This run uses the IHP SG13G2 PDK with a modified .lib file. The gates' delay, capacitance and power values were changed, so the results differ from those of the original IHP SG13G2. The other PDK files (.lef, .gds, wire RC) are unchanged.

**src/rtl/alu_seq_if.sv**
```systemverilog
// Operand/result bundle between the lab CPU datapath and the sequential ALU.
// The master side issues operations, the slave side (the ALU) returns results and SREG.
interface alu_seq_if #(
  parameter int DATA_WIDTH = 8,
  parameter int OPSEL_W    = 4
);
  logic                  start;
  logic [OPSEL_W-1:0]    opsel;
  logic [DATA_WIDTH-1:0] rd;
  logic [DATA_WIDTH-1:0] rr;
  logic [7:0]            flags_in;
  logic                  busy;
  logic                  done;
  logic [DATA_WIDTH-1:0] out;
  logic [DATA_WIDTH-1:0] out_hi;
  logic [7:0]            flags_out;

  modport master (
    output start, opsel, rd, rr, flags_in,
    input  busy, done, out, out_hi, flags_out
  );

  modport slave (
    input  start, opsel, rd, rr, flags_in,
    output busy, done, out, out_hi, flags_out
  );
endinterface

```
**src/rtl/alu_seq.sv**
```systemverilog
// Registered AVR-style ALU with SREG flag generation and an iterative shift-add MUL.
// Single-cycle ops complete in one edge; MUL holds busy for DATA_WIDTH cycles.
module alu_seq #(
  parameter int DATA_WIDTH = 8,
  parameter int OPSEL_W    = 4
) (
  input logic        clk,
  input logic        rst_n,
  alu_seq_if.slave   bus
);
  localparam int W  = DATA_WIDTH;
  localparam int M  = W - 1;
  localparam int CW = $clog2(W + 1);

  localparam logic [OPSEL_W-1:0] OP_ADD = OPSEL_W'(0);
  localparam logic [OPSEL_W-1:0] OP_ADC = OPSEL_W'(1);
  localparam logic [OPSEL_W-1:0] OP_SUB = OPSEL_W'(2);
  localparam logic [OPSEL_W-1:0] OP_SBC = OPSEL_W'(3);
  localparam logic [OPSEL_W-1:0] OP_AND = OPSEL_W'(4);
  localparam logic [OPSEL_W-1:0] OP_OR  = OPSEL_W'(5);
  localparam logic [OPSEL_W-1:0] OP_EOR = OPSEL_W'(6);
  localparam logic [OPSEL_W-1:0] OP_NEG = OPSEL_W'(7);
  localparam logic [OPSEL_W-1:0] OP_COM = OPSEL_W'(8);
  localparam logic [OPSEL_W-1:0] OP_LSR = OPSEL_W'(9);
  localparam logic [OPSEL_W-1:0] OP_ASR = OPSEL_W'(10);
  localparam logic [OPSEL_W-1:0] OP_ROR = OPSEL_W'(11);
  localparam logic [OPSEL_W-1:0] OP_CP  = OPSEL_W'(12);
  localparam logic [OPSEL_W-1:0] OP_MUL = OPSEL_W'(13);

  typedef enum logic {IDLE, MUL_RUN} state_t;

  state_t           state_q, state_d;
  logic [W-1:0]     out_q, out_d, hi_q, hi_d, mcand_q, mcand_d;
  logic [2*W-1:0]   prod_q, prod_d;
  logic [7:0]       flags_q, flags_d, fl_q, fl_d;
  logic [CW-1:0]    cnt_q, cnt_d;
  logic             done_q, done_d;

  logic [W-1:0]     rd, rr;
  logic [OPSEL_W-1:0] op;
  logic             cin, zin, hin;

  assign rd  = bus.rd;
  assign rr  = bus.rr;
  assign op  = bus.opsel;
  assign cin = bus.flags_in[0];
  assign zin = bus.flags_in[1];
  assign hin = bus.flags_in[5];

  // Single-cycle datapath
  logic [W-1:0] r_a;
  logic [W:0]   sum_a;
  logic [4:0]   nib_a;
  logic [7:0]   f_a;
  logic         ci_a, c_a, v_a, h_a, n_a, zin_a, keep_a, illegal_a;

  always_comb begin
    r_a       = '0;
    sum_a     = '0;
    nib_a     = '0;
    ci_a      = 1'b0;
    c_a       = cin;
    v_a       = 1'b0;
    h_a       = hin;
    zin_a     = 1'b1;
    keep_a    = 1'b0;
    illegal_a = 1'b0;
    case (op)
      OP_ADD, OP_ADC: begin
        ci_a  = (op == OP_ADC) & cin;
        sum_a = {1'b0, rd} + {1'b0, rr} + {{W{1'b0}}, ci_a};
        nib_a = {1'b0, rd[3:0]} + {1'b0, rr[3:0]} + {4'b0, ci_a};
        r_a   = sum_a[M:0];
        c_a   = sum_a[W];
        h_a   = nib_a[4];
        v_a   = (rd[M] & rr[M] & ~r_a[M]) | (~rd[M] & ~rr[M] & r_a[M]);
      end
      OP_SUB, OP_SBC, OP_CP: begin
        ci_a   = (op == OP_SBC) & cin;
        sum_a  = {1'b0, rd} - {1'b0, rr} - {{W{1'b0}}, ci_a};
        nib_a  = {1'b0, rd[3:0]} - {1'b0, rr[3:0]} - {4'b0, ci_a};
        r_a    = sum_a[M:0];
        c_a    = sum_a[W];
        h_a    = nib_a[4];
        v_a    = (rd[M] & ~rr[M] & ~r_a[M]) | (~rd[M] & rr[M] & r_a[M]);
        zin_a  = (op == OP_SBC) ? zin : 1'b1;
        keep_a = (op == OP_CP);
      end
      OP_AND: r_a = rd & rr;
      OP_OR:  r_a = rd | rr;
      OP_EOR: r_a = rd ^ rr;
      OP_NEG: begin
        r_a = '0 - rd;
        c_a = (r_a != '0);
        v_a = (r_a == {1'b1, {M{1'b0}}});
        h_a = r_a[3] | rd[3];
      end
      OP_COM: begin
        r_a = ~rd;
        c_a = 1'b1;
      end
      OP_LSR, OP_ASR, OP_ROR: begin
        r_a[M-1:0] = rd[M:1];
        r_a[M]     = (op == OP_LSR) ? 1'b0 : (op == OP_ASR) ? rd[M] : cin;
        c_a        = rd[0];
        v_a        = r_a[M] ^ rd[0];
      end
      OP_MUL: ;
      default: illegal_a = 1'b1;
    endcase
    n_a = r_a[M];
    f_a = {bus.flags_in[7:6], h_a, n_a ^ v_a, v_a, n_a, (r_a == '0) & zin_a, c_a};
    if (illegal_a) f_a = bus.flags_in;
  end

  // One shift-add step: conditionally add multiplicand into the high half, shift right
  logic [W:0]     mul_add;
  logic [2*W-1:0] prod_step;
  assign mul_add   = {1'b0, prod_q[2*W-1:W]} + (prod_q[0] ? {1'b0, mcand_q} : '0);
  assign prod_step = {mul_add, prod_q[W-1:1]};

  always_comb begin
    state_d = state_q;
    out_d   = out_q;
    hi_d    = hi_q;
    flags_d = flags_q;
    mcand_d = mcand_q;
    prod_d  = prod_q;
    fl_d    = fl_q;
    cnt_d   = cnt_q;
    done_d  = 1'b0;
    case (state_q)
      IDLE: begin
        if (bus.start) begin
          if (op == OP_MUL) begin
            state_d = MUL_RUN;
            mcand_d = rd;
            prod_d  = {{W{1'b0}}, rr};
            fl_d    = bus.flags_in;
            cnt_d   = CW'(W);
          end else begin
            out_d   = keep_a ? out_q : r_a;
            hi_d    = keep_a ? hi_q : '0;
            flags_d = f_a;
            done_d  = 1'b1;
          end
        end
      end
      MUL_RUN: begin
        prod_d = prod_step;
        cnt_d  = cnt_q - 1'b1;
        if (cnt_q == CW'(1)) begin
          state_d = IDLE;
          out_d   = prod_step[W-1:0];
          hi_d    = prod_step[2*W-1:W];
          flags_d = {fl_q[7:2], (prod_step == '0), prod_step[2*W-1]};
          done_d  = 1'b1;
        end
      end
      default: state_d = IDLE;
    endcase
  end

  always_ff @(posedge clk or negedge rst_n) begin
    if (!rst_n) begin
      state_q <= IDLE;
      out_q   <= '0;
      hi_q    <= '0;
      flags_q <= '0;
      mcand_q <= '0;
      prod_q  <= '0;
      fl_q    <= '0;
      cnt_q   <= '0;
      done_q  <= 1'b0;
    end else begin
      state_q <= state_d;
      out_q   <= out_d;
      hi_q    <= hi_d;
      flags_q <= flags_d;
      mcand_q <= mcand_d;
      prod_q  <= prod_d;
      fl_q    <= fl_d;
      cnt_q   <= cnt_d;
      done_q  <= done_d;
    end
  end

  assign bus.busy      = (state_q == MUL_RUN);
  assign bus.done      = done_q;
  assign bus.out       = out_q;
  assign bus.out_hi    = hi_q;
  assign bus.flags_out = flags_q;
endmodule
```
**src/flat_wrapper.sv**
```systemverilog
// flat-port wrapper written by rule: the top's interface ports become plain ports
module alu_seq_flat 
#(
  parameter int DATA_WIDTH = 8,
  parameter int OPSEL_W    = 4
)
  (clk, rst_n, bus_start, bus_opsel, bus_rd, bus_rr, bus_flags_in, bus_busy, bus_done, bus_out, bus_out_hi, bus_flags_out);
  alu_seq_if #(.DATA_WIDTH(DATA_WIDTH), .OPSEL_W(OPSEL_W)) bus_i ();
  input logic clk;
  input logic rst_n;
  input wire logic [$bits(bus_i.start)-1:0] bus_start;
  input wire logic [$bits(bus_i.opsel)-1:0] bus_opsel;
  input wire logic [$bits(bus_i.rd)-1:0] bus_rd;
  input wire logic [$bits(bus_i.rr)-1:0] bus_rr;
  input wire logic [$bits(bus_i.flags_in)-1:0] bus_flags_in;
  output wire logic [$bits(bus_i.busy)-1:0] bus_busy;
  output wire logic [$bits(bus_i.done)-1:0] bus_done;
  output wire logic [$bits(bus_i.out)-1:0] bus_out;
  output wire logic [$bits(bus_i.out_hi)-1:0] bus_out_hi;
  output wire logic [$bits(bus_i.flags_out)-1:0] bus_flags_out;
  assign bus_i.start = bus_start;
  assign bus_i.opsel = bus_opsel;
  assign bus_i.rd = bus_rd;
  assign bus_i.rr = bus_rr;
  assign bus_i.flags_in = bus_flags_in;
  assign bus_busy = bus_i.busy;
  assign bus_done = bus_i.done;
  assign bus_out = bus_i.out;
  assign bus_out_hi = bus_i.out_hi;
  assign bus_flags_out = bus_i.flags_out;
  alu_seq #(.DATA_WIDTH(DATA_WIDTH), .OPSEL_W(OPSEL_W)) u_core (.clk(clk), .rst_n(rst_n), .bus(bus_i));
endmodule
```
**config.mk**
```make
export PLATFORM = ihp-sg13g2
export DESIGN_NAME = alu_seq_flat
export DESIGN_NICKNAME = d
export VERILOG_FILES = /design/src/rtl/alu_seq_if.sv /design/src/rtl/alu_seq.sv /design/src/flat_wrapper.sv
export SDC_FILE = /design/constraint.sdc
export NUM_CORES = 1
export LEC_CHECK = 0
export BUFFER_PORTS_ARGS = -buffer_cell sg13g2_buf_2
export CAP_MARGIN = 10
export CORE_ASPECT_RATIO = 2
export CORE_MARGIN = 18
export CORE_UTILIZATION = 35
export CTS_CLUSTER_DIAMETER = 40
export DETAILED_ROUTE_END_ITERATION = 10
export LIB_FILES = /design/modified/sg13g2_stdcell_typ_1p20V_25C.lib
export PLACE_DENSITY_LB_ADDON = 0.12
export SETUP_SLACK_MARGIN = 0.15
export SYNTH_ARGS = -nofsm -noshare
export SYNTH_HDL_FRONTEND = slang
export SYNTH_SLANG_ARGS = --single-unit
export TNS_END_PERCENT = 30
```
**constraint.sdc**
```tcl
create_clock -name clk -period 2.9 [get_ports clk]
set_input_delay 0.435 -clock clk [delete_from_list [all_inputs] [get_ports clk]]
set_output_delay 0.435 -clock clk [all_outputs]
set_load 0.05 [all_outputs]
```
**ihp-sg13g2_excerpts/config.mk**
```make
# Some lines of ihp-sg13g2/config.mk
# The design's config.mk overrides what is set with ?=.
export DONT_USE_CELLS += \
sg13g2_lgcp_1 \
sg13g2_sighold \
sg13g2_slgcp_1 \
sg13g2_dfrbp_2
export IO_PLACER_V ?= Metal2
export IO_PLACER_H ?= Metal3
export CORE_MARGIN ?= 17.5
export PLACE_DENSITY ?= 0.65
export MIN_ROUTING_LAYER    ?= Metal2
export MAX_ROUTING_LAYER    ?= Metal5
```
**ihp-sg13g2_excerpts/tech.lef**
```lef
# Some lines of ihp-sg13g2/lef/sg13g2_tech.lef
LAYER Metal2
  TYPE ROUTING ;
  DIRECTION VERTICAL ;
  PITCH 0.48 ;
  WIDTH 0.20 ;
END Metal2
LAYER Metal3
  TYPE ROUTING ;
  DIRECTION HORIZONTAL ;
  PITCH 0.42 ;
  WIDTH 0.20 ;
END Metal3
LAYER Metal4
  TYPE ROUTING ;
  DIRECTION VERTICAL ;
  PITCH 0.48 ;
  WIDTH 0.20 ;
END Metal4
LAYER Metal5
  TYPE ROUTING ;
  DIRECTION HORIZONTAL ;
  PITCH 0.42 ;
  WIDTH 0.20 ;
END Metal5
# Some lines of ihp-sg13g2/lef/sg13g2_stdcell.lef
SITE CoreSite
  CLASS CORE ;
  SIZE 0.48 BY 3.78 ;
END CoreSite
```
**ihp-sg13g2_excerpts/setRC.tcl**
```tcl
# Some lines of ihp-sg13g2/setRC.tcl
# Resistance in kohm and capacitance in pF, per um of wire. Final timing uses extracted values instead.
set_layer_rc -layer Metal2 -resistance 2.53519E-03 -capacitance 1.69121E-04
set_layer_rc -layer Metal3 -resistance 1.54329E-03 -capacitance 1.82832E-04
set_layer_rc -layer Metal4 -resistance 6.31424E-04 -capacitance 1.66454E-04
set_layer_rc -layer Metal5 -resistance 6.84051E-04 -capacitance 8.57431E-05
set_wire_rc -signal -resistance 2.07259E-03 -capacitance 1.73072E-04
set_wire_rc -clock -resistance 2.48603E-03 -capacitance 1.44812E-04
```
**ihp-sg13g2_excerpts/modified/cells.lib**
```liberty
/* modified .lib (not the original values) */
/* An excerpt, not the whole library; the values are the modified ones that the flow read. Cells:
   for some kinds of gate, the type with the most instances after synthesis (run 1). It also covers
   part of the worst setup path after layout (run 1). Some of that path's arcs have their delay
   table, with only the index points near the path's slews and loads. Where several tables fit an
   arc's edges, the slowest sets its delay; tables that set no delay on this path are left out. The
   other tables are samples, cut to their first index points. Other cells, attributes and tables are
   omitted. */
/* /design/modified/sg13g2_stdcell_typ_1p20V_25C.lib (modified) */
library (sg13g2_stdcell_typ_1p20V_25C) {
  delay_model : table_lookup;
  capacitive_load_unit (1,pf);
  leakage_power_unit : "1pW";
  time_unit : "1ns";
  voltage_unit : "1V";
  input_threshold_pct_fall : 50;
  input_threshold_pct_rise : 50;
  nom_voltage : 1.2;
  output_threshold_pct_fall : 50;
  output_threshold_pct_rise : 50;
  slew_lower_threshold_pct_fall : 20;
  slew_lower_threshold_pct_rise : 20;
  slew_upper_threshold_pct_fall : 80;
  slew_upper_threshold_pct_rise : 80;
  power_lut_template (POWER_7x7ds1) {
    variable_1 : input_transition_time;
    variable_2 : total_output_net_capacitance;
  }
  lu_table_template (TIMING_DELAY_7x7ds1) {
    variable_1 : input_net_transition;
    variable_2 : total_output_net_capacitance;
  }
  power_lut_template (passive_POWER_7x1ds1) {
    variable_1 : input_transition_time;
  }
  cell (sg13g2_a21oi_1) {
    area : 9.072;
    cell_leakage_power : 196.9;
    pin (Y) {
      direction : "output";
      function : "!((A1*A2)+B1)";
    }
    pin (A1) {
      direction : "input";
      capacitance : 0.0037674;
      rise_capacitance : 0.0037324;
      fall_capacitance : 0.0038024;
    }
    pin (A2) {
      direction : "input";
      capacitance : 0.00381186;
      rise_capacitance : 0.00386977;
      fall_capacitance : 0.00375395;
    }
    pin (B1) {
      direction : "input";
      capacitance : 0.00359786;
      rise_capacitance : 0.003686;
      fall_capacitance : 0.00350974;
    }
  }
  cell (sg13g2_a221oi_1) {
    area : 14.5152;
    pin (Y) {
      direction : "output";
      function : "!((A1*A2)+(B1*B2)+C1)";
      timing () {
        related_pin : "B2";
        timing_sense : negative_unate;
        timing_type : combinational;
        when : "(A1 * !A2 * B1 * !C1)";
        cell_rise (TIMING_DELAY_7x7ds1) {
          index_1 ("0.0186, 0.0966");
          index_2 ("0.001, 0.0234, 0.039");
          values ( \
            "0.15027, 0.42966, 0.621814", \
            "0.190774, 0.472626, 0.665246" \
          );
        }
      }
    }
    pin (A1) {
      direction : "input";
      capacitance : 0.00370819;
      rise_capacitance : 0.00367656;
      fall_capacitance : 0.00373981;
    }
    pin (A2) {
      direction : "input";
      capacitance : 0.00375309;
      rise_capacitance : 0.00381345;
      fall_capacitance : 0.00369274;
    }
    pin (B1) {
      direction : "input";
      capacitance : 0.00365566;
      rise_capacitance : 0.00364526;
      fall_capacitance : 0.00366606;
    }
    pin (B2) {
      direction : "input";
      capacitance : 0.00377574;
      rise_capacitance : 0.00385656;
      fall_capacitance : 0.00369493;
    }
    pin (C1) {
      direction : "input";
      capacitance : 0.00356988;
      rise_capacitance : 0.00366671;
      fall_capacitance : 0.00347304;
    }
  }
  cell (sg13g2_and2_1) {
    area : 9.072;
    cell_leakage_power : 225.68;
    pin (X) {
      direction : "output";
      function : "(A*B)";
      timing () {
        related_pin : "A";
        timing_sense : positive_unate;
        timing_type : combinational;
        cell_rise (TIMING_DELAY_7x7ds1) {
          index_1 ("0.0186, 0.0966, 0.174");
          index_2 ("0.001, 0.0234");
          values ( \
            "0.078894, 0.160748", \
            "0.1172, 0.200212", \
            "0.142337, 0.226332" \
          );
        }
      }
    }
    pin (A) {
      direction : "input";
      capacitance : 0.00305107;
      rise_capacitance : 0.00305324;
      fall_capacitance : 0.00304889;
    }
    pin (B) {
      direction : "input";
      capacitance : 0.00304334;
      rise_capacitance : 0.0031074;
      fall_capacitance : 0.00297929;
    }
  }
  cell (sg13g2_buf_1) {
    area : 7.2576;
    cell_leakage_power : 134.587;
    pin (X) {
      direction : "output";
      function : "A";
    }
    pin (A) {
      direction : "input";
      capacitance : 0.00244446;
      rise_capacitance : 0.00247615;
      fall_capacitance : 0.00241277;
    }
  }
  cell (sg13g2_buf_16) {
    area : 45.36;
    pin (X) {
      direction : "output";
      function : "A";
      timing () {
        related_pin : "A";
        timing_sense : positive_unate;
        timing_type : combinational;
        cell_fall (TIMING_DELAY_7x7ds1) {
          index_1 ("0.0186, 0.0966, 0.174");
          index_2 ("0.001, 0.3744");
          values ( \
            "0.104153, 0.213774", \
            "0.165259, 0.277015", \
            "0.205831, 0.320956" \
          );
        }
      }
    }
    pin (A) {
      direction : "input";
      capacitance : 0.0184139;
      rise_capacitance : 0.0187227;
      fall_capacitance : 0.0181051;
    }
  }
  cell (sg13g2_buf_4) {
    area : 14.5152;
    pin (X) {
      direction : "output";
      function : "A";
      timing () {
        related_pin : "A";
        timing_sense : positive_unate;
        timing_type : combinational;
        cell_fall (TIMING_DELAY_7x7ds1) {
          index_1 ("0.0966, 0.174, 0.3294");
          index_2 ("0.001, 0.0936");
          values ( \
            "0.164744, 0.272341", \
            "0.205466, 0.316505", \
            "0.263413, 0.382444" \
          );
        }
      }
    }
    pin (A) {
      direction : "input";
      capacitance : 0.00399832;
      rise_capacitance : 0.00416794;
      fall_capacitance : 0.00382872;
    }
  }
  cell (sg13g2_dfrbpq_1) {
    area : 48.9888;
    cell_leakage_power : 673.881;
    pin (Q) {
      direction : "output";
      function : "IQ";
      timing () {
        related_pin : "CLK";
        timing_sense : non_unate;
        timing_type : rising_edge;
        cell_rise (TIMING_DELAY_7x7ds1) {
          index_1 ("0.0186, 0.0966, 0.174");
          index_2 ("0.001, 0.0234");
          values ( \
            "0.226652, 0.321256", \
            "0.28113, 0.376568", \
            "0.31835, 0.413612" \
          );
        }
      }
    }
    pin (CLK) {
      direction : "input";
      capacitance : 0.00282507;
      rise_capacitance : 0.00302874;
      fall_capacitance : 0.00258746;
      internal_power () {
        rise_power (passive_POWER_7x1ds1) {
          index_1 ("0.0186, 0.0966");
          values ( \
            "0.0134771, 0.0130058" \
          );
        }
      }
    }
    pin (D) {
      direction : "input";
      capacitance : 0.00144801;
      rise_capacitance : 0.00143772;
      fall_capacitance : 0.00145831;
    }
    pin (RESET_B) {
      direction : "input";
      capacitance : 0.00518839;
      rise_capacitance : 0.00519852;
      fall_capacitance : 0.00517995;
    }
    ff (IQ,IQN) {
      clear : "RESET_B'";
      clocked_on : "CLK";
      next_state : "D";
    }
  }
  cell (sg13g2_inv_1) {
    area : 5.4432;
    cell_leakage_power : 96.3949;
    pin (Y) {
      direction : "output";
      function : "!(A)";
      timing () {
        related_pin : "A";
        timing_sense : negative_unate;
        timing_type : combinational;
        cell_rise (TIMING_DELAY_7x7ds1) {
          index_1 ("0.0186, 0.0966");
          index_2 ("0.001, 0.0234, 0.039");
          values ( \
            "0.0255002, 0.105272, 0.15889", \
            "0.0493934, 0.15795, 0.213704" \
          );
        }
      }
    }
    pin (A) {
      direction : "input";
      capacitance : 0.00321154;
      rise_capacitance : 0.0032695;
      fall_capacitance : 0.0031536;
    }
  }
  cell (sg13g2_mux2_1) {
    area : 18.144;
    cell_leakage_power : 258.656;
    pin (X) {
      direction : "output";
      function : "(!S*A0)+(S*A1)";
      timing () {
        related_pin : "A0";
        timing_sense : positive_unate;
        timing_type : combinational;
        cell_rise (TIMING_DELAY_7x7ds1) {
          index_1 ("0.0186, 0.0966, 0.174");
          index_2 ("0.001, 0.0234, 0.039");
          values ( \
            "0.074652, 0.141382, 0.183326", \
            "0.108209, 0.175254, 0.217289", \
            "0.131045, 0.198933, 0.241104" \
          );
        }
      }
    }
    pin (A0) {
      direction : "input";
      capacitance : 0.00386496;
      rise_capacitance : 0.00392398;
      fall_capacitance : 0.00380593;
    }
    pin (A1) {
      direction : "input";
      capacitance : 0.00400961;
      rise_capacitance : 0.00406839;
      fall_capacitance : 0.00395082;
    }
    pin (S) {
      direction : "input";
      capacitance : 0.00701993;
      rise_capacitance : 0.00708426;
      fall_capacitance : 0.0069556;
    }
  }
  cell (sg13g2_nand2_1) {
    area : 7.2576;
    cell_leakage_power : 78.8082;
    pin (Y) {
      direction : "output";
      function : "!(A*B)";
      internal_power () {
        related_pin : "B";
        rise_power (POWER_7x7ds1) {
          index_1 ("0.0186, 0.0966, 0.174");
          index_2 ("0.001, 0.0234");
          values ( \
            "0.00239769, 0.00257904", \
            "0.00221017, 0.00241171", \
            "0.00235317, 0.00233591" \
          );
        }
      }
    }
    pin (A) {
      direction : "input";
      capacitance : 0.00274163;
      rise_capacitance : 0.00278126;
      fall_capacitance : 0.00270201;
    }
    pin (B) {
      direction : "input";
      capacitance : 0.00282921;
      rise_capacitance : 0.00294123;
      fall_capacitance : 0.00271719;
    }
  }
  cell (sg13g2_nand4_1) {
    area : 10.8864;
    pin (Y) {
      direction : "output";
      function : "!(A*B*C*D)";
      timing () {
        related_pin : "C";
        timing_sense : negative_unate;
        timing_type : combinational;
        cell_fall (TIMING_DELAY_7x7ds1) {
          index_1 ("0.174, 0.3294");
          index_2 ("0.001, 0.0234");
          values ( \
            "0.168185, 0.429043", \
            "0.204455, 0.493188" \
          );
        }
      }
    }
    pin (A) {
      direction : "input";
      capacitance : 0.00272748;
      rise_capacitance : 0.00275735;
      fall_capacitance : 0.0026976;
    }
    pin (B) {
      direction : "input";
      capacitance : 0.00285982;
      rise_capacitance : 0.00295163;
      fall_capacitance : 0.00276801;
    }
    pin (C) {
      direction : "input";
      capacitance : 0.00287762;
      rise_capacitance : 0.0029815;
      fall_capacitance : 0.00277373;
    }
    pin (D) {
      direction : "input";
      capacitance : 0.00284937;
      rise_capacitance : 0.00296521;
      fall_capacitance : 0.00273355;
    }
  }
  cell (sg13g2_nor2_1) {
    area : 7.2576;
    cell_leakage_power : 131.848;
    pin (Y) {
      direction : "output";
      function : "!(A+B)";
    }
    pin (A) {
      direction : "input";
      capacitance : 0.00273661;
      rise_capacitance : 0.00271096;
      fall_capacitance : 0.00276226;
    }
    pin (B) {
      direction : "input";
      capacitance : 0.00262715;
      rise_capacitance : 0.00269349;
      fall_capacitance : 0.00256081;
    }
  }
  cell (sg13g2_nor2_2) {
    area : 10.8864;
    pin (Y) {
      direction : "output";
      function : "!(A+B)";
      timing () {
        related_pin : "A";
        timing_sense : negative_unate;
        timing_type : combinational;
        cell_rise (TIMING_DELAY_7x7ds1) {
          index_1 ("0.0186, 0.0966");
          index_2 ("0.0234, 0.039");
          values ( \
            "0.183731, 0.262199", \
            "0.236834, 0.316678" \
          );
        }
      }
    }
    pin (A) {
      direction : "input";
      capacitance : 0.00522299;
      rise_capacitance : 0.00518184;
      fall_capacitance : 0.00526414;
    }
    pin (B) {
      direction : "input";
      capacitance : 0.00504389;
      rise_capacitance : 0.00517601;
      fall_capacitance : 0.00491176;
    }
  }
  cell (sg13g2_o21ai_1) {
    area : 9.072;
    cell_leakage_power : 195.026;
    pin (Y) {
      direction : "output";
      function : "!((A1+A2)*B1)";
      timing () {
        related_pin : "A1";
        timing_sense : negative_unate;
        timing_type : combinational;
        cell_fall (TIMING_DELAY_7x7ds1) {
          index_1 ("0.0966, 0.174, 0.3294, 0.6408");
          index_2 ("0.001, 0.0234");
          values ( \
            "0.117872, 0.284254", \
            "0.144716, 0.33214", \
            "0.179467, 0.409824", \
            "0.221523, 0.528817" \
          );
        }
      }
      internal_power () {
        related_pin : "B1";
        rise_power (POWER_7x7ds1) {
          index_1 ("0.0186, 0.0966, 0.174");
          index_2 ("0.001, 0.0234, 0.039");
          values ( \
            "0.00210589, 0.0027445, 0.00273502", \
            "0.00191518, 0.002451, 0.00249946", \
            "0.00209956, 0.00227113, 0.00244068" \
          );
        }
      }
    }
    pin (A1) {
      direction : "input";
      capacitance : 0.00397843;
      rise_capacitance : 0.00408773;
      fall_capacitance : 0.00386913;
    }
    pin (A2) {
      direction : "input";
      capacitance : 0.00394191;
      rise_capacitance : 0.0041625;
      fall_capacitance : 0.00372132;
    }
    pin (B1) {
      direction : "input";
      capacitance : 0.00378736;
      rise_capacitance : 0.00389355;
      fall_capacitance : 0.00368118;
    }
  }
  cell (sg13g2_or2_1) {
    area : 9.072;
    cell_leakage_power : 228.641;
    pin (X) {
      direction : "output";
      function : "(A+B)";
      timing () {
        related_pin : "A";
        timing_sense : positive_unate;
        timing_type : combinational;
        cell_rise (TIMING_DELAY_7x7ds1) {
          index_1 ("0.0186, 0.0966, 0.174");
          index_2 ("0.001, 0.0234, 0.039");
          values ( \
            "0.0856774, 0.185958, 0.251976", \
            "0.142166, 0.243243, 0.309341", \
            "0.178595, 0.280993, 0.34703" \
          );
        }
      }
    }
    pin (A) {
      direction : "input";
      capacitance : 0.00266625;
      rise_capacitance : 0.00265604;
      fall_capacitance : 0.00267645;
    }
    pin (B) {
      direction : "input";
      capacitance : 0.00248089;
      rise_capacitance : 0.00253688;
      fall_capacitance : 0.00242489;
    }
  }
  cell (sg13g2_xnor2_1) {
    area : 14.5152;
    cell_leakage_power : 223.982;
    pin (Y) {
      direction : "output";
      function : "!(A^B)";
      timing () {
        related_pin : "A";
        timing_sense : positive_unate;
        timing_type : combinational;
        when : "B";
        cell_fall (TIMING_DELAY_7x7ds1) {
          index_1 ("0.0186, 0.0966");
          index_2 ("0.001, 0.0234");
          values ( \
            "0.08116, 0.191463", \
            "0.121677, 0.232211" \
          );
        }
      }
    }
    pin (A) {
      direction : "input";
      capacitance : 0.00708346;
      rise_capacitance : 0.00712527;
      fall_capacitance : 0.00704164;
    }
    pin (B) {
      direction : "input";
      capacitance : 0.00641127;
      rise_capacitance : 0.00643811;
      fall_capacitance : 0.00638443;
    }
  }
}
```
Results with the modified .lib:
### Yosys cells after proc, flatten, opt, wreduce, memory -nomap -nowiden

Cells that the tools add are included.

* divide/modulo/power cells: 0
* reductions and logical operators: 12
* $mul: 0
* shift operators: 0
* muxes and demuxes: 39
* equality and inequality tests: 20
* bitwise gates (word level): 25
* $lt $le $gt $ge: 0
* $add $sub $neg: 11

Operator list (count)
* $mux W8: 12
* $pmux W8 S8: 1
* $pmux W8 S2: 3
* $mux W16: 2
* $pmux W16 S2: 1
* $eq A4 B4 Y1 const B: 6
* $eq A4 B3 Y1 const B: 4
* $logic_not A16 Y1: 1
* $reduce_or A14 Y1: 1
* $and A1 B1 Y1: 11
* $mux W1: 11
* $add A8 B8 Y9: 1
* $add A8 B9 Y9: 1
* $add A9 B1 Y9: 1
* $sub A8 B8 Y9: 1
* $sub A9 B1 Y9: 1
* $and A8 B8 Y8: 1
* $eq A4 B1 Y1 const B: 2
* $eq A4 B2 Y1 const B: 2
* $eq A8 B8 Y1 const B: 1
* $logic_not A8 Y1: 1
* $mux W4: 2
* $ne A2 B2 Y1 const B: 4
* $not A8 Y8: 1
* 25 further kinds: 35

* output and inout port bits: 26
* memories kept: 0
* bits in read-only memories: 0
* bits of input ports: 31
* latch bits: 0
* memory bits (writable): 0
* logic and storage cells: 116
* bits in registers: 62

### Depth between registers and ports, before layout

Gate-level depths: netlist (run 1).

* depth in word-level cells: 12
* mapped depth: 12
* gate-level depth less buffers: 9

### Worst setup path after synthesis (run 1)

Ideal clock, no wire load.

* kind: in2reg
* from: in bus_opsel[2]
* to: reg u_core.flags_q[1] (netlist: u_core.bus.flags_out[1])
* stages: 11
* setup slack: -0.052 ns
* setup time: 0.177 ns
* path buffers: 2
* arrival: 2.775 ns
* data required time: 2.723 ns
* cells stage by stage: buf_16 nor2_2 buf_8 nand4_1 and3_2 o21ai_1 nor3_2 a221oi_1 o21ai_1 nor4_2 a21o_1

* longest elaborated chain between the ends: 10
* elaborated cells between the ends (all ways): 35
* classes of those cells: add/sub (2); eq/ne (14); mux (9); bitwise (3); reduce/logical (7)

RTL lines
* start, declared: line flat_wrapper.sv:12 `input wire logic [$bits(bus_i.opsel)-1:0] bus_opsel;`
* $eq A4 B2 Y1, or another cell as far along: line alu_seq.sv:68, alu_seq.sv:79, alu_seq.sv:86
* $and A1 B1 Y1, or another cell as far along: line alu_seq.sv:79 `ci_a = (op == OP_SBC) & cin;`
* $sub A9 B1 Y9, or another cell as far along: line alu_seq.sv:80 `sum_a = {1'b0, rd} - {1'b0, rr} - {{W{1'b0}}, ci_a};`
* $pmux W8 S8: line alu_seq.sv:68 `case (op)`
* $logic_not A8 Y1: line alu_seq.sv:112 `f_a = {bus.flags_in[7:6], h_a, n_a ^ v_a, v_a, n_a, (r_a == '0) & zin_a, c_a};`
* $and A1 B1 Y1: line alu_seq.sv:112
* $mux W6: line alu_seq.sv:113 `if (illegal_a) f_a = bus.flags_in;`
* $mux W8: line alu_seq.sv:135 `if (op == OP_MUL) begin`
* $mux W8: line alu_seq.sv:134 `if (bus.start) begin`
* $pmux W8 S2: line alu_seq.sv:132 `case (state_q)`
* end signal, assigned: line alu_seq.sv:179 `flags_q <= flags_d;`
* end, declared: line alu_seq.sv:35 `logic [7:0] flags_q, flags_d, fl_q, fl_d;`

Several ways; a longest one is shown, not always the timed one. The select of a mux whose other input is x is not followed.
A chain may end at the register's enable or synchronous reset.

### Worst setup path after layout (run 1)

* from: in bus_opsel[3]
* to: reg u_core.out_q[6] (netlist: u_core.bus.out[6])

* longest elaborated chain between the ends: 8
* elaborated cells between the ends (all ways): 30
* classes of those cells: add/sub (2); eq/ne (15); mux (6); bitwise (2); reduce/logical (5)

RTL lines
* $eq A4 B2 Y1 / $eq A4 B1 Y1 (equally long branches): line alu_seq.sv:68, alu_seq.sv:79, alu_seq.sv:70
* $and A1 B1 Y1, on equally long branches: line alu_seq.sv:79, alu_seq.sv:70
* $sub A9 B1 Y9 / $add A9 B1 Y9 (equally long branches): line alu_seq.sv:80, alu_seq.sv:71
* $pmux W8 S8: line alu_seq.sv:68
* $mux W8: line alu_seq.sv:142 `out_d = keep_a ? out_q : r_a;`
* $mux W8: line alu_seq.sv:135
* $mux W8: line alu_seq.sv:134
* $pmux W8 S2: line alu_seq.sv:132
* end signal, assigned: line alu_seq.sv:177 `out_q <= out_d;`
* end, declared: line alu_seq.sv:33 `logic [W-1:0] out_q, out_d, hi_q, hi_d, mcand_q, mcand_d;`

Several ways; a longest one is shown, not always the timed one. The select of a mux whose other input is x is not followed.

### Cells and area after synthesis (run 1), for the excerpt's cell types

Cells by type
* o21ai_1: count 91, area 825.6 um^2
* nand2_1: count 85, area 616.9 um^2
* dfrbpq_1: count 60, area 2939.3 um^2
* a21oi_1: count 50, area 453.6 um^2
* nor2_1: count 48, area 348.4 um^2
* buf_1: count 47, area 341.1 um^2
* xnor2_1: count 32, area 464.5 um^2
* inv_1: count 27, area 147.0 um^2
* and2_1: count 22, area 199.6 um^2
* a221oi_1: count 21, area 304.8 um^2
* mux2_1: count 20, area 362.9 um^2
* nand4_1: count 14, area 152.4 um^2
* or2_1: count 7, area 63.5 um^2
* buf_4: count 5, area 72.6 um^2
* nor2_2: count 2, area 21.8 um^2
* buf_16: count 1, area 45.4 um^2
* other types (20): count 166, area 1897.5 um^2
* total: count 698, area 9256.7 um^2

### Slew, load and delay along the final worst setup path (run 1)

Extracted parasitics: loads include the wires, and delays are computed at the effective capacitance, not at the whole load.

* kind: in2reg
* input arrival: 0.4350 ns

Arcs
* buf_16: timing arc A to X, edge in and out fall to fall, wire delay to the input 0.0002 ns, input slew 0.0005 ns, output load 0.0097 pF, cell delay 0.0925 ns
* nor2_2: timing arc A to Y, edge in and out fall to rise, wire delay to the input 0.0001 ns, input slew 0.0285 ns, output load 0.0245 pF, cell delay 0.1955 ns
* nand4_1: timing arc C to Y, edge in and out rise to fall, wire delay to the input 0.0005 ns, input slew 0.1992 ns, output load 0.0055 pF, cell delay 0.2277 ns
* buf_4: timing arc A to X, edge in and out fall to fall, wire delay to the input 0.0000 ns, input slew 0.1536 ns, output load 0.0191 pF, cell delay 0.2161 ns
* a21oi_2: timing arc A1 to Y, edge in and out fall to rise, wire delay to the input 0.0007 ns, input slew 0.0556 ns, output load 0.0279 pF, cell delay 0.1903 ns
* o21ai_1: timing arc A2 to Y, edge in and out rise to fall, wire delay to the input 0.0007 ns, input slew 0.2058 ns, output load 0.0084 pF, cell delay 0.1950 ns
* buf_1: timing arc A to X, edge in and out fall to fall, wire delay to the input 0.0001 ns, input slew 0.1669 ns, output load 0.0080 pF, cell delay 0.2009 ns
* buf_1: timing arc A to X, edge in and out fall to fall, wire delay to the input 0.0001 ns, input slew 0.0628 ns, output load 0.0076 pF, cell delay 0.1449 ns
* xnor2_1: timing arc A to Y, edge in and out fall to fall, wire delay to the input 0.0000 ns, input slew 0.0555 ns, output load 0.0056 pF, cell delay 0.1231 ns
* a221oi_1: timing arc B2 to Y, edge in and out fall to rise, wire delay to the input 0.0000 ns, input slew 0.0646 ns, output load 0.0054 pF, cell delay 0.2299 ns
* o21ai_1: timing arc B1 to Y, edge in and out rise to fall, wire delay to the input 0.0001 ns, input slew 0.1903 ns, output load 0.0145 pF, cell delay 0.2392 ns
* buf_1: timing arc A to X, edge in and out fall to fall, wire delay to the input 0.0002 ns, input slew 0.1981 ns, output load 0.0048 pF, cell delay 0.1974 ns
* o21ai_1: timing arc A2 to Y, edge in and out fall to rise, wire delay to the input 0.0000 ns, input slew 0.0510 ns, output load 0.0100 pF, cell delay 0.2180 ns
* o21ai_1: timing arc A1 to Y, edge in and out rise to fall, wire delay to the input 0.0002 ns, input slew 0.2380 ns, output load 0.0020 pF, cell delay 0.1687 ns

* arrival: 3.0770 ns
* data required time: 3.2288 ns
* setup slack: 0.1519 ns

Results with the modified .lib:
==> flow_summary.toml, run 1 <==
[status]
status = "finished clean"

[clock_tree]
h-tree-depth = 4
hold_buffers = 0
clkTransAtPathRegs_ps = 40
cts_root_buf = "buf_8"
clock-sinks = 60
tritoncts = "built"
cts_buffers = 25
clock_latency_ps = 530
cts_buffer_depth = 3

[timing]
finalHoldViolations = 0
hold_slack_ps = 172
maxSlewHeadroom_pct = 59.6
tns_ps = 0
worst_pin_slew_ps = 1010
setup_viol = 0
rsz0062_at_grt = "true"
post-route-period-util_pct = 94.8
fin_ws_ps = 152
fin_skew_ps = 7.05
fmax_mhz = 364
maxSlewViolCount = 0
fin_crit_ps = 2750
drv_fanout = 0

[floorplan]
die_y_um = 266
rows = 60
die_w_um = 151
taps = 0
dieArea_mm2 = 0.0402
initial_core_util_pct = 35.6
num_io_pins = 57
core_mm2 = 0.0260

[worst_setup_path]
cp_slowest_cell = "o21ai_1"
worstSetupPathType = "input pin to flip-flop"
crit_chain = "buf_16 -> nor2_2 -> nand4_1 -> buf_4 -> a21oi_2 -> o21ai_1 -> buf_1 -> buf_1 -> xnor2_1 -> a221oi_1 -> o21ai_1 -> buf_1 -> o21ai_1 -> o21ai_1"
r2r_slack_ps = 330
critPathArrivalTime_ps = 3080
start_kind = "input pin"
crit_path_frequent_cell = "o21ai_1"
required_ps = 3230
critical_path.top_delay_family = "compound AO/OA/AOI/OAI gates"
crit_fanout = 5
r2r-end = "u_core.prod_q[13]$_DFFE_PN0P_"
path_buf_inv = 5
slowest_delay_ps = 240
worstReg2RegStart = "u_core.mcand_q[0]$_DFFE_PN0P_"
worstRegToRegCells = 10
worstSetupEndpointType = "flip-flop"

[power]
p_total_mw = 5.15
ir_drop_uv = 11800
power_leakage_nw = 1180
p_per_area_mw_per_mm2 = 431

[final_layout]
fillCellCount = 1677
drive_above_1_share_pct = 15.4
final_cells = 942
syn_to_final_growth_pct = 29.0
nets = 971
antenna_cells = 0

[worst_hold_path]
hold_path.class = "input pin to flip-flop"
hold_end = "u_core.fl_q[7]$_DFFE_PN0P_"
hold_start = "bus_flags_in[7]"
hold_depth = 2

[synth]
avgSynthCellArea_um2 = 13.3
netlist_area_mm2 = 0.00926
synth.area.mux_share_pct = 3.92
ys.flop_type = "dfrbpq_1"
ys_types = 36
synthSimpleGateAreaFrac_pct = 28.0
postSynthCellCount = 698
synth_comb_area_leader = "simple AND/OR/NAND/NOR gates"
synth_compound_gate_area_share_pct = 20.9
yosysSeqAreaShare_pct = 31.8
synth_warnings = 1
synthXorXnorAreaFrac_pct = 6.27
synth_nets = 729
yosys_register_bits = 60

[grt]
grt.overflow.total = 0
grt_pass1_wl_um = 40100
grt_pass1_vias = 5633
grt.total_usage_pct = 9.09
antenna_found_initial = 0
grt_max_degree = 9

[route]
num_vias = 5927
first_iter_violations = 431
wl_metal3_um = 8970
drtPass1Iterations = 5
wire_per_inst_um = 28.5
drc = 0
wirelength_metal2_um = 15400
wirelength_um = 26800
wl_metal4_um = 2440
viasPerCell = 6.29
ant_nets = 0

[placement]
dp_hpwl_um = 22400
gp_congestion = 0.501
dp.cells = 903
dp_slack_ps = -667
portBuffers = 56

[run]
maxCapViolations = 0
[per-layer routing]
layer   part of all wire [%]  track usage (%)  vias up
Metal5                0.0037                0        -
Metal1                     -                -     2979
Metal2                    57             26.1     2687
Metal3                    33             10.4      259
Metal4                   9.1             1.59        2
[layout make-up]
class	count	area, µm²	area share, %
sequential	60	2940	24.6
timing repair buffer	282	2470	20.7
inverter	27	147	1.23
multi-input combinational	544	5580	46.7
clock buffer	29	800	6.70
[how the worst max path moves through the flow]
stage	start	end	slack, ps	cells past startpoint
finish	bus_opsel[3]	u_core.bus.out[6]$_DFFE_PN0P_	150	14
global route	bus_opsel[3]	u_core.bus.out[6]$_DFFE_PN0P_	-6	14
CTS	bus_rd[2]	u_core.bus.out[6]$_DFFE_PN0P_	80	13
detailed placement	bus_rd[5]	u_core.bus.flags_out[1]$_DFFE_PN0P_	-670	10
global placement	bus_rd[5]	u_core.bus.flags_out[1]$_DFFE_PN0P_	-630	10
floorplan	bus_rd[2]	u_core.bus.flags_out[4]$_DFFE_PN0P_	20	10
[Yosys cell counts (2+ instances only)]
master	n	area share, %
o21ai_1	91	8.9
nand2_1	85	6.7
dfrbpq_1	60	32
a21oi_1	50	4.9
nor2_1	48	3.8
buf_1	47	3.7
xnor2_1	32	5.0
nand3_1	28	2.7
nor3_1	28	2.7
inv_1	27	1.6
and2_1	22	2.2
a221oi_1	21	3.3
mux2_1	20	3.9
a21o_1	18	2.5
nand2b_1	14	1.4
nand4_1	14	1.6
nor4_1	12	1.4
a22oi_1	10	1.2
nor2b_1	10	0.98
buf_8	8	2.0
xor2_1	8	1.3
or2_1	7	0.69
and3_1	6	0.82
buf_2	6	0.59
buf_4	5	0.78
or3_1	4	0.55
or4_1	4	0.63
and4_1	2	0.31
nor2_2	2	0.24
nor3_2	2	0.35
nor4_2	2	0.47
[repair_timing]
item / CTS / global route
pin swaps: 5 / 23
resized for setup: 2 / 29
setup endpoints to repair: 7 / 15
setup buffers: 4 / 6
[registers in the layout, summed over array words and instances, names as in the netlist]
register and cells:
u_core.fl_q 6, u_core.bus.busy 1, u_core.prod_q 16, u_core.mcand_q 8, u_core.bus.out_hi 8, u_core.bus.done 1, u_core.cnt_q 4, u_core.bus.out 8
u_core.bus.flags_out 8
[report_power, final]
group / internal, mW / switching [mW]
sequential: 1.94 / 0.192
combinational: 0.709 / 1.03
clock: 0.923 / 0.353
[stage by stage]
stage	util, %	instance area, µm²
floorplan	-	9290
global placement	41.6	10800
detailed placement	41.6	10800
CTS	44.9	11700
global route	45.9	11900
finish	45.9	11900
[cells by family (layout without fill, tap and decap cells)]
family | after synthesis | in the layout
multiplexers | 20 | 20
buffers and inverters | 94 | 338
flip-flops | 60 | 60
AO/OA/AOI/OAI | 191 | 191
XOR/XNOR | 40 | 40
AND/OR/NAND/NOR | 293 | 293
[placed cells by master (no fill, tap or decap), types with 7 or more instances in the layout]
cell      Yosys  final
buf_1        47    191
o21ai_1      91     91
nand2_1      85     84
buf_2         6     75
dfrbpq_1     60     60
nor2_1       48     46
a21oi_1      50     46
xnor2_1      32     32
nand3_1      28     28
inv_1        27     27
nor3_1       28     27
buf_8         8     27
and2_1       22     22
a221oi_1     21     21
mux2_1       20     20
a21o_1       18     17
nand2b_1     14     14
nand4_1      14     14
a22oi_1      10     10
buf_16        1     10
nor2b_1      10      9
xor2_1        8      8
nor4_2        2      8
buf_4         5      8
or2_1         7      7
Note: power is estimated with default switching activity, not from simulation.
==> run 2: changes to the inputs <==
ABC_AREA = 1   (was default)
Results with the modified .lib:
==> run 2 against run 1 <==
  * The run now ends with max-fanout violations unresolved
  * Setup slack got worse by 14 ps
  * Critical path depth did not move
  * Register-to-register slack worse by 190 ps
  * Power decreased by 11%
  * First-iteration DRC count shrank 30%
  * Sequential share of layout area increased by 4.3 points
  * Area after synthesis decreased by 14%
  * Cell count is 9.9% lower
  * Clock power barely moved
  * Fmax fell by 0.50%
  * Hold slack improved by 9.2 ps
==> flow_summary.toml, run 2 <==
[synth]
ys_types = 32
ys_top_cells_by_count = "nand2_1 (140), inv_1 (100), nand3_1 (66), o21ai_1 (64), dfrbpq_1 (60)"
yosysSeqAreaShare_pct = 36.8
synth.top_cell.area_share_pct = 36.8
yosys_register_bits = 60
synth_area_leader_cell = "dfrbpq_1"
postSynthCellCount = 645
yosysMostFrequentCell = "nand2_1"
synth_area_leaders = "dfrbpq_1 (37%), nand2_1 (13%), nand3_1 (7.5%)"
netlist_area_mm2 = 0.00799
avgSynthCellArea_um2 = 12.4
synth_warnings = 1
ys.flop_type = "dfrbpq_1"
synth_nets = 676

[final_layout]
layout_common_cells = "buf_1 (139), nand2_1 (137), inv_1 (100)"
multi_input_area_mm2 = 0.00418
fillCellCount = 1492
antenna_cells = 0
layout_commonest_cell = "buf_1"
nets = 878
seqCellArea_mm2 = 0.00294
final_util_pct = 45.1
final_cell_area_mm2 = 0.0102
final_cells = 849
drive_above_1_share_pct = 16.7
largest_register = "u_core.prod_q"
largest_register_ffs = 16
syn_to_final_growth_pct = 27.3

[clock_tree]
cts_buffer_depth = 2
tritoncts = "built"
cts_root_buf = "buf_8"
h-tree-depth = 4
clkTransAtPathRegs_ps = 50
hold_buffers = 0
cts_buffers = 17
clock_latency_ps = 540
clock-sinks = 60

[status]
status = "complete, but fails checks"
violations = "max-fanout violations"

[floorplan]
core_mm2 = 0.0226
die_y_um = 250
die_w_um = 143
taps = 0
num_io_pins = 57
initial_core_util_pct = 35.4
dieArea_mm2 = 0.0357
rows = 56

[timing]
fin_skew_ps = 7.37
drv_fanout = 1
hold_slack_ps = 181
fmax_mhz = 362
worst_pin_slew_ps = 479
rsz0062_at_grt = "true"
fin_ws_ps = 138
setup_viol = 0
post-route-period-util_pct = 95.2
finalHoldViolations = 0
tns_ps = 0
maxSlewHeadroom_pct = 80.9
fin_crit_ps = 2760
maxSlewViolCount = 0

[power]
p_per_area_mw_per_mm2 = 448
power_leakage_nw = 1010
ir_drop_uv = 4690
p_total_mw = 4.56

[worst_setup_path]
start_kind = "flip-flop"
crit_path_frequent_cell = "o21ai_1"
worstReg2RegStart = "u_core.prod_q[0]$_DFFE_PN0P_"
r2r_slack_ps = 140
critPathArrivalTime_ps = 3080
worstSetupPathType = "flip-flop to flip-flop"
required_ps = 3220
worstSetupEndpointType = "flip-flop"
startpoint = "u_core.prod_q[0]$_DFFE_PN0P_"
crit_end = "u_core.prod_q[14]$_DFFE_PN0P_"
r2r-end = "u_core.prod_q[14]$_DFFE_PN0P_"
slowest_delay_ps = 320
crit_fanout = 5
worstRegToRegCells = 14
crit_chain = "nand2_2 -> nor2_2 -> a21oi_2 -> nand2b_1 -> o21ai_1 -> nand2_2 -> o21ai_1 -> nand2_2 -> o21ai_1 -> a21oi_2 -> o21ai_1 -> o21ai_1 -> nand2b_2 -> o21ai_1"
cp_slowest_cell = "dfrbpq_2"

[route]
wl_metal3_um = 7060
num_vias = 4908
ant_nets = 0
wirelength_metal2_um = 12300
viasPerCell = 5.78
drtPass1Iterations = 4
drc = 0
wirelength_um = 20600
wire_per_inst_um = 24.2
first_iter_violations = 300
wl_metal4_um = 1250

[grt]
grt_max_degree = 17
grt.total_usage_pct = 8.09
grt.overflow.total = 0
grt_pass1_wl_um = 31700
antenna_found_initial = 0
grt_pass1_vias = 4720

[placement]
dp.cells = 818
dp_slack_ps = -286
dp_hpwl_um = 17600
gp_congestion = 0.499
postPlaceCellArea_mm2 = 0.00927
portBuffers = 56

[run]
maxCapViolations = 0

[worst_hold_path]
hold_path.class = "input pin to flip-flop"
==> run 2: changes by cell type after synthesis, moves of 16 or more <==
cell	delta
buf_1	-36
and2_1	-21
inv_1	+73
nor3_1	-25
a221oi_1	-16
xnor2_1	-20
nand3_1	+38
mux2_1	-17
nor2_1	-16
nand2_1	+55
nand2_2	+27
o21ai_1	-27
a21oi_1	-21
==> run 2: logic make-up after synthesis <==
group,after synthesis,synth area share [%]
AND/OR/NAND/NOR,322,34.2
buffers and inverters,130,11.3
AO/OA/AOI/OAI,113,13.9
flip-flops,60,36.8
XOR/XNOR,17,3.09
multiplexers,3,0.681
==> run 2: metal layers <==
layer | GRT usage, % | part of all wire, % | vias up
Metal1 | - | - | 2542
Metal2 | 23.7 | 60 | 2220
Metal3 | 9.59 | 34 | 146
Metal4 | 0.584 | 6.1 | 0
Metal5 | 0 | 0 | -
==> run 2: worst max-delay path: cells and delay by family, from the launching register on <==
family	cells	cell delay, ps
flops	1	320
simple gates	6	820
compound gates	8	1380
==> run 2: layout make-up <==
cell class | instances | area share, %
clock buffers | 21 | 7.72
inverters | 104 | 5.63
multi-input cells | 455 | 41.1
flip-flops and latches | 60 | 28.9
repair buffers | 209 | 16.6
==> run 2: worst min-delay path by stage <==
stage / start / endpoint / slack (ps) / depth (start not counted)
2_1_floorplan: u_core.fl_q[7]$_DFFE_PN0P_ / u_core.fl_q[7]$_DFFE_PN0P_ / 420 / 2
3_3_place_gp: u_core.bus.flags_out[7]$_DFFE_PN0P_ / u_core.bus.flags_out[7]$_DFFE_PN0P_ / 410 / 1
3_5_place_dp: u_core.bus.flags_out[7]$_DFFE_PN0P_ / u_core.bus.flags_out[7]$_DFFE_PN0P_ / 410 / 1
4_1_cts: bus_flags_in[6] / u_core.fl_q[6]$_DFFE_PN0P_ / 150 / 3
6_report: bus_flags_in[6] / u_core.fl_q[6]$_DFFE_PN0P_ / 180 / 3
5_1_grt: bus_flags_in[6] / u_core.fl_q[6]$_DFFE_PN0P_ / 140 / 3
==> run 2: report_power, final <==
group	internal, mW	total (mW)	switching (mW)
registers	1.89	2.01	0.118
clock network	0.946	1.27	0.322
logic	0.470	1.28	0.812
==> run 2: timing repair <==
item,in CTS,in global routing
setup buffers,6,4
endpoints found under the setup margin,6,13
cloned,0,0
resized for setup,4,6
pin swaps,7,14
==> run 3: changes to the inputs <==
ABC_AREA = default   (was 1)
CORE_UTILIZATION = 30   (was 35)
Results with the modified .lib:
==> run 3 against run 2 <==
  * Clock power is essentially flat
  * The flow now finishes without violations
  * Global-route usage is 0.22 points higher
  * Design area increased by 16%
  * Clock skew rose by 0.85 ps
  * Critical path depth is 1 lower
  * Sequential power up 7%
  * Register-to-register slack better by 190 ps
  * First-iteration DRC count rose by 46%
  * Combinational power is 34% higher
  * Fmax shrank 4.1%
  * Count of clock-buffer cells in the layout rose by 8
==> flow_summary.toml, run 3 (synthesis gave the netlist of run 1 again) <==
[clock_tree]
h-tree-depth = 4
clock-sinks = 60
hold_buffers = 0
clkTransAtPathRegs_ps = 40
cts_root_buf = "buf_8"
tritoncts = "built"
cts_buffers = 25
clock_latency_ps = 520
cts_buffer_depth = 3

[timing]
post-route-period-util_pct = 99.3
drv_fanout = 0
worst_pin_slew_ps = 553
tns_ps = 0
maxSlewViolCount = 0
fin_crit_ps = 2880
finalHoldViolations = 0
setup_viol = 0
rsz0062_at_grt = "true"
fmax_mhz = 347
fin_skew_ps = 8.21
hold_slack_ps = 183
maxSlewHeadroom_pct = 77.9

[grt]
grt_pass1_wl_um = 41700
global_route.usage.metal4_pct = 1.32
top_usage_layer = "Metal2"
grt_use_metal3_pct = 9.08
antenna_found_initial = 0
grt_pass1_vias = 5715
grt.total_usage_pct = 8.31
use_metal2_pct = 25.0
grt.overflow.total = 0
grt_max_degree = 9

[worst_hold_path]
hold_path.class = "input pin to flip-flop"
hold_depth = 2

[floorplan]
die_y_um = 284
initial_core_util_pct = 30.4
rows = 65
num_io_pins = 57
dieArea_mm2 = 0.0456
die_w_um = 160
taps = 0
core_mm2 = 0.0304

[route]
ant_nets = 0
drtPass1Iterations = 5
viasPerCell = 6.39
first_iter_violations = 437
wire_per_inst_um = 30.3
wirelength_um = 28000
num_vias = 5927
drc = 0

[final_layout]
largest_register = "u_core.prod_q"
nets = 956
layout_commonest_cell = "buf_1"
syn_to_final_growth_pct = 28.0
layout_common_cells = "buf_1 (166), o21ai_1 (91), nand2_1 (83)"
final_cell_area_mm2 = 0.0118
final_util_pct = 38.9
antenna_cells = 0
largest_register_ffs = 16
drive_above_1_share_pct = 16.6

[power]
ir_drop_uv = 10700
p_per_area_mw_per_mm2 = 432
power_leakage_nw = 1520

[worst_setup_path]
worstRegToRegCells = 8
start_kind = "input pin"
required_ps = 3250
critPathArrivalTime_ps = 3230
worstSetupPathType = "input pin to flip-flop"
worstSetupEndpointType = "flip-flop"
crit_fanout = 5

[run]
maxCapViolations = 0

[status]
status = "finished clean"

[placement]
postPlaceCellArea_mm2 = 0.0107
gp_congestion = 0.566
dp_hpwl_um = 23600
portBuffers = 56
-- run 3: changes by cell type in the layout (fill, tap and decap cells not counted), moves of 16 or more --
cell / before / now
nor2_1: 31 / 47
buf_1: 139 / 166
nand3_1: 66 / 28
mux2_1: 3 / 20
buf_8: 3 / 27
xnor2_1: 12 / 32
a21oi_1: 29 / 46
nor3_1: 2 / 26
and2_1: 1 / 22
o21ai_1: 64 / 91
a221oi_1: 5 / 21
inv_1: 100 / 27
nand2_1: 137 / 83
nand2_2: 30 / 2
-- run 3: per-layer routing --
layer   share of wire, %  routed length [µm]
Metal2                59               16500
Metal3                33                9180
Metal5             0.039                  11
Metal4               8.5                2370
-- run 3: worst paths after layout --
kind,slack (ps),from,endpoint
worst max-delay path,20,bus_rd[2],u_core.bus.flags_out[1]$_DFFE_PN0P_
worst min-delay path,180,bus_flags_in[7],u_core.fl_q[7]$_DFFE_PN0P_
worst max register to register,330,u_core.prod_q[11]$_DFFE_PN0P_,u_core.bus.flags_out[0]$_DFFE_PN0P_
worst min register to register,420,u_core.bus.out_hi[5]$_DFFE_PN0P_,u_core.bus.out_hi[5]$_DFFE_PN0P_
max in group asynchronous,1610,rst_n,u_core.prod_q[5]$_DFFE_PN0P_
min in group asynchronous,380,rst_n,u_core.mcand_q[2]$_DFFE_PN0P_
-- run 3: where the power goes --
| part | total (mW) | internal (mW) | switching (mW) |
|---|---|---|---|
| sequential | 2.15 | 1.94 | 0.207 |
| clock | 1.27 | 0.922 | 0.345 |
| combinational | 1.71 | 0.699 | 1.01 |
| total | 5.12 | 3.56 | 1.56 |
-- run 3: metrics by stage --
step | total power, mW | worst slack [ps] | cells
after floorplan | 3.29 | 16.5 | 698
after global placement | 3.83 | -529 | 891
after detailed placement | 3.85 | -568 | 891
after CTS | 5.13 | 92.4 | 925
after global routing | 5.37 | -50.4 | 927
final | 5.12 | 21.0 | 927
-- run 3: worst max-delay path, stage by stage --
cell      delay (ps)
buf_16            90
nand2b_2         190
or3_1            280
a221oi_1         310
o21ai_1          300
buf_2            270
buf_2            170
and3_1           110
nor3_2           150
o21ai_1          170
buf_4            220
nor4_2           300
a21o_1           240
-- run 3: layout make-up --
type                       instances  area (µm²)
sequential                        60        2940
fill                            2044       18600
multi-input combinational        544        5560
timing repair buffer             267        2400
inverter                          27         147
clock buffer                      29         800
-- run 3: what timing repair did --
action	in CTS	in global routing
setup buffers	5	2
resized for setup	8	20
endpoints found under the setup margin	5	14
pin swaps	6	19
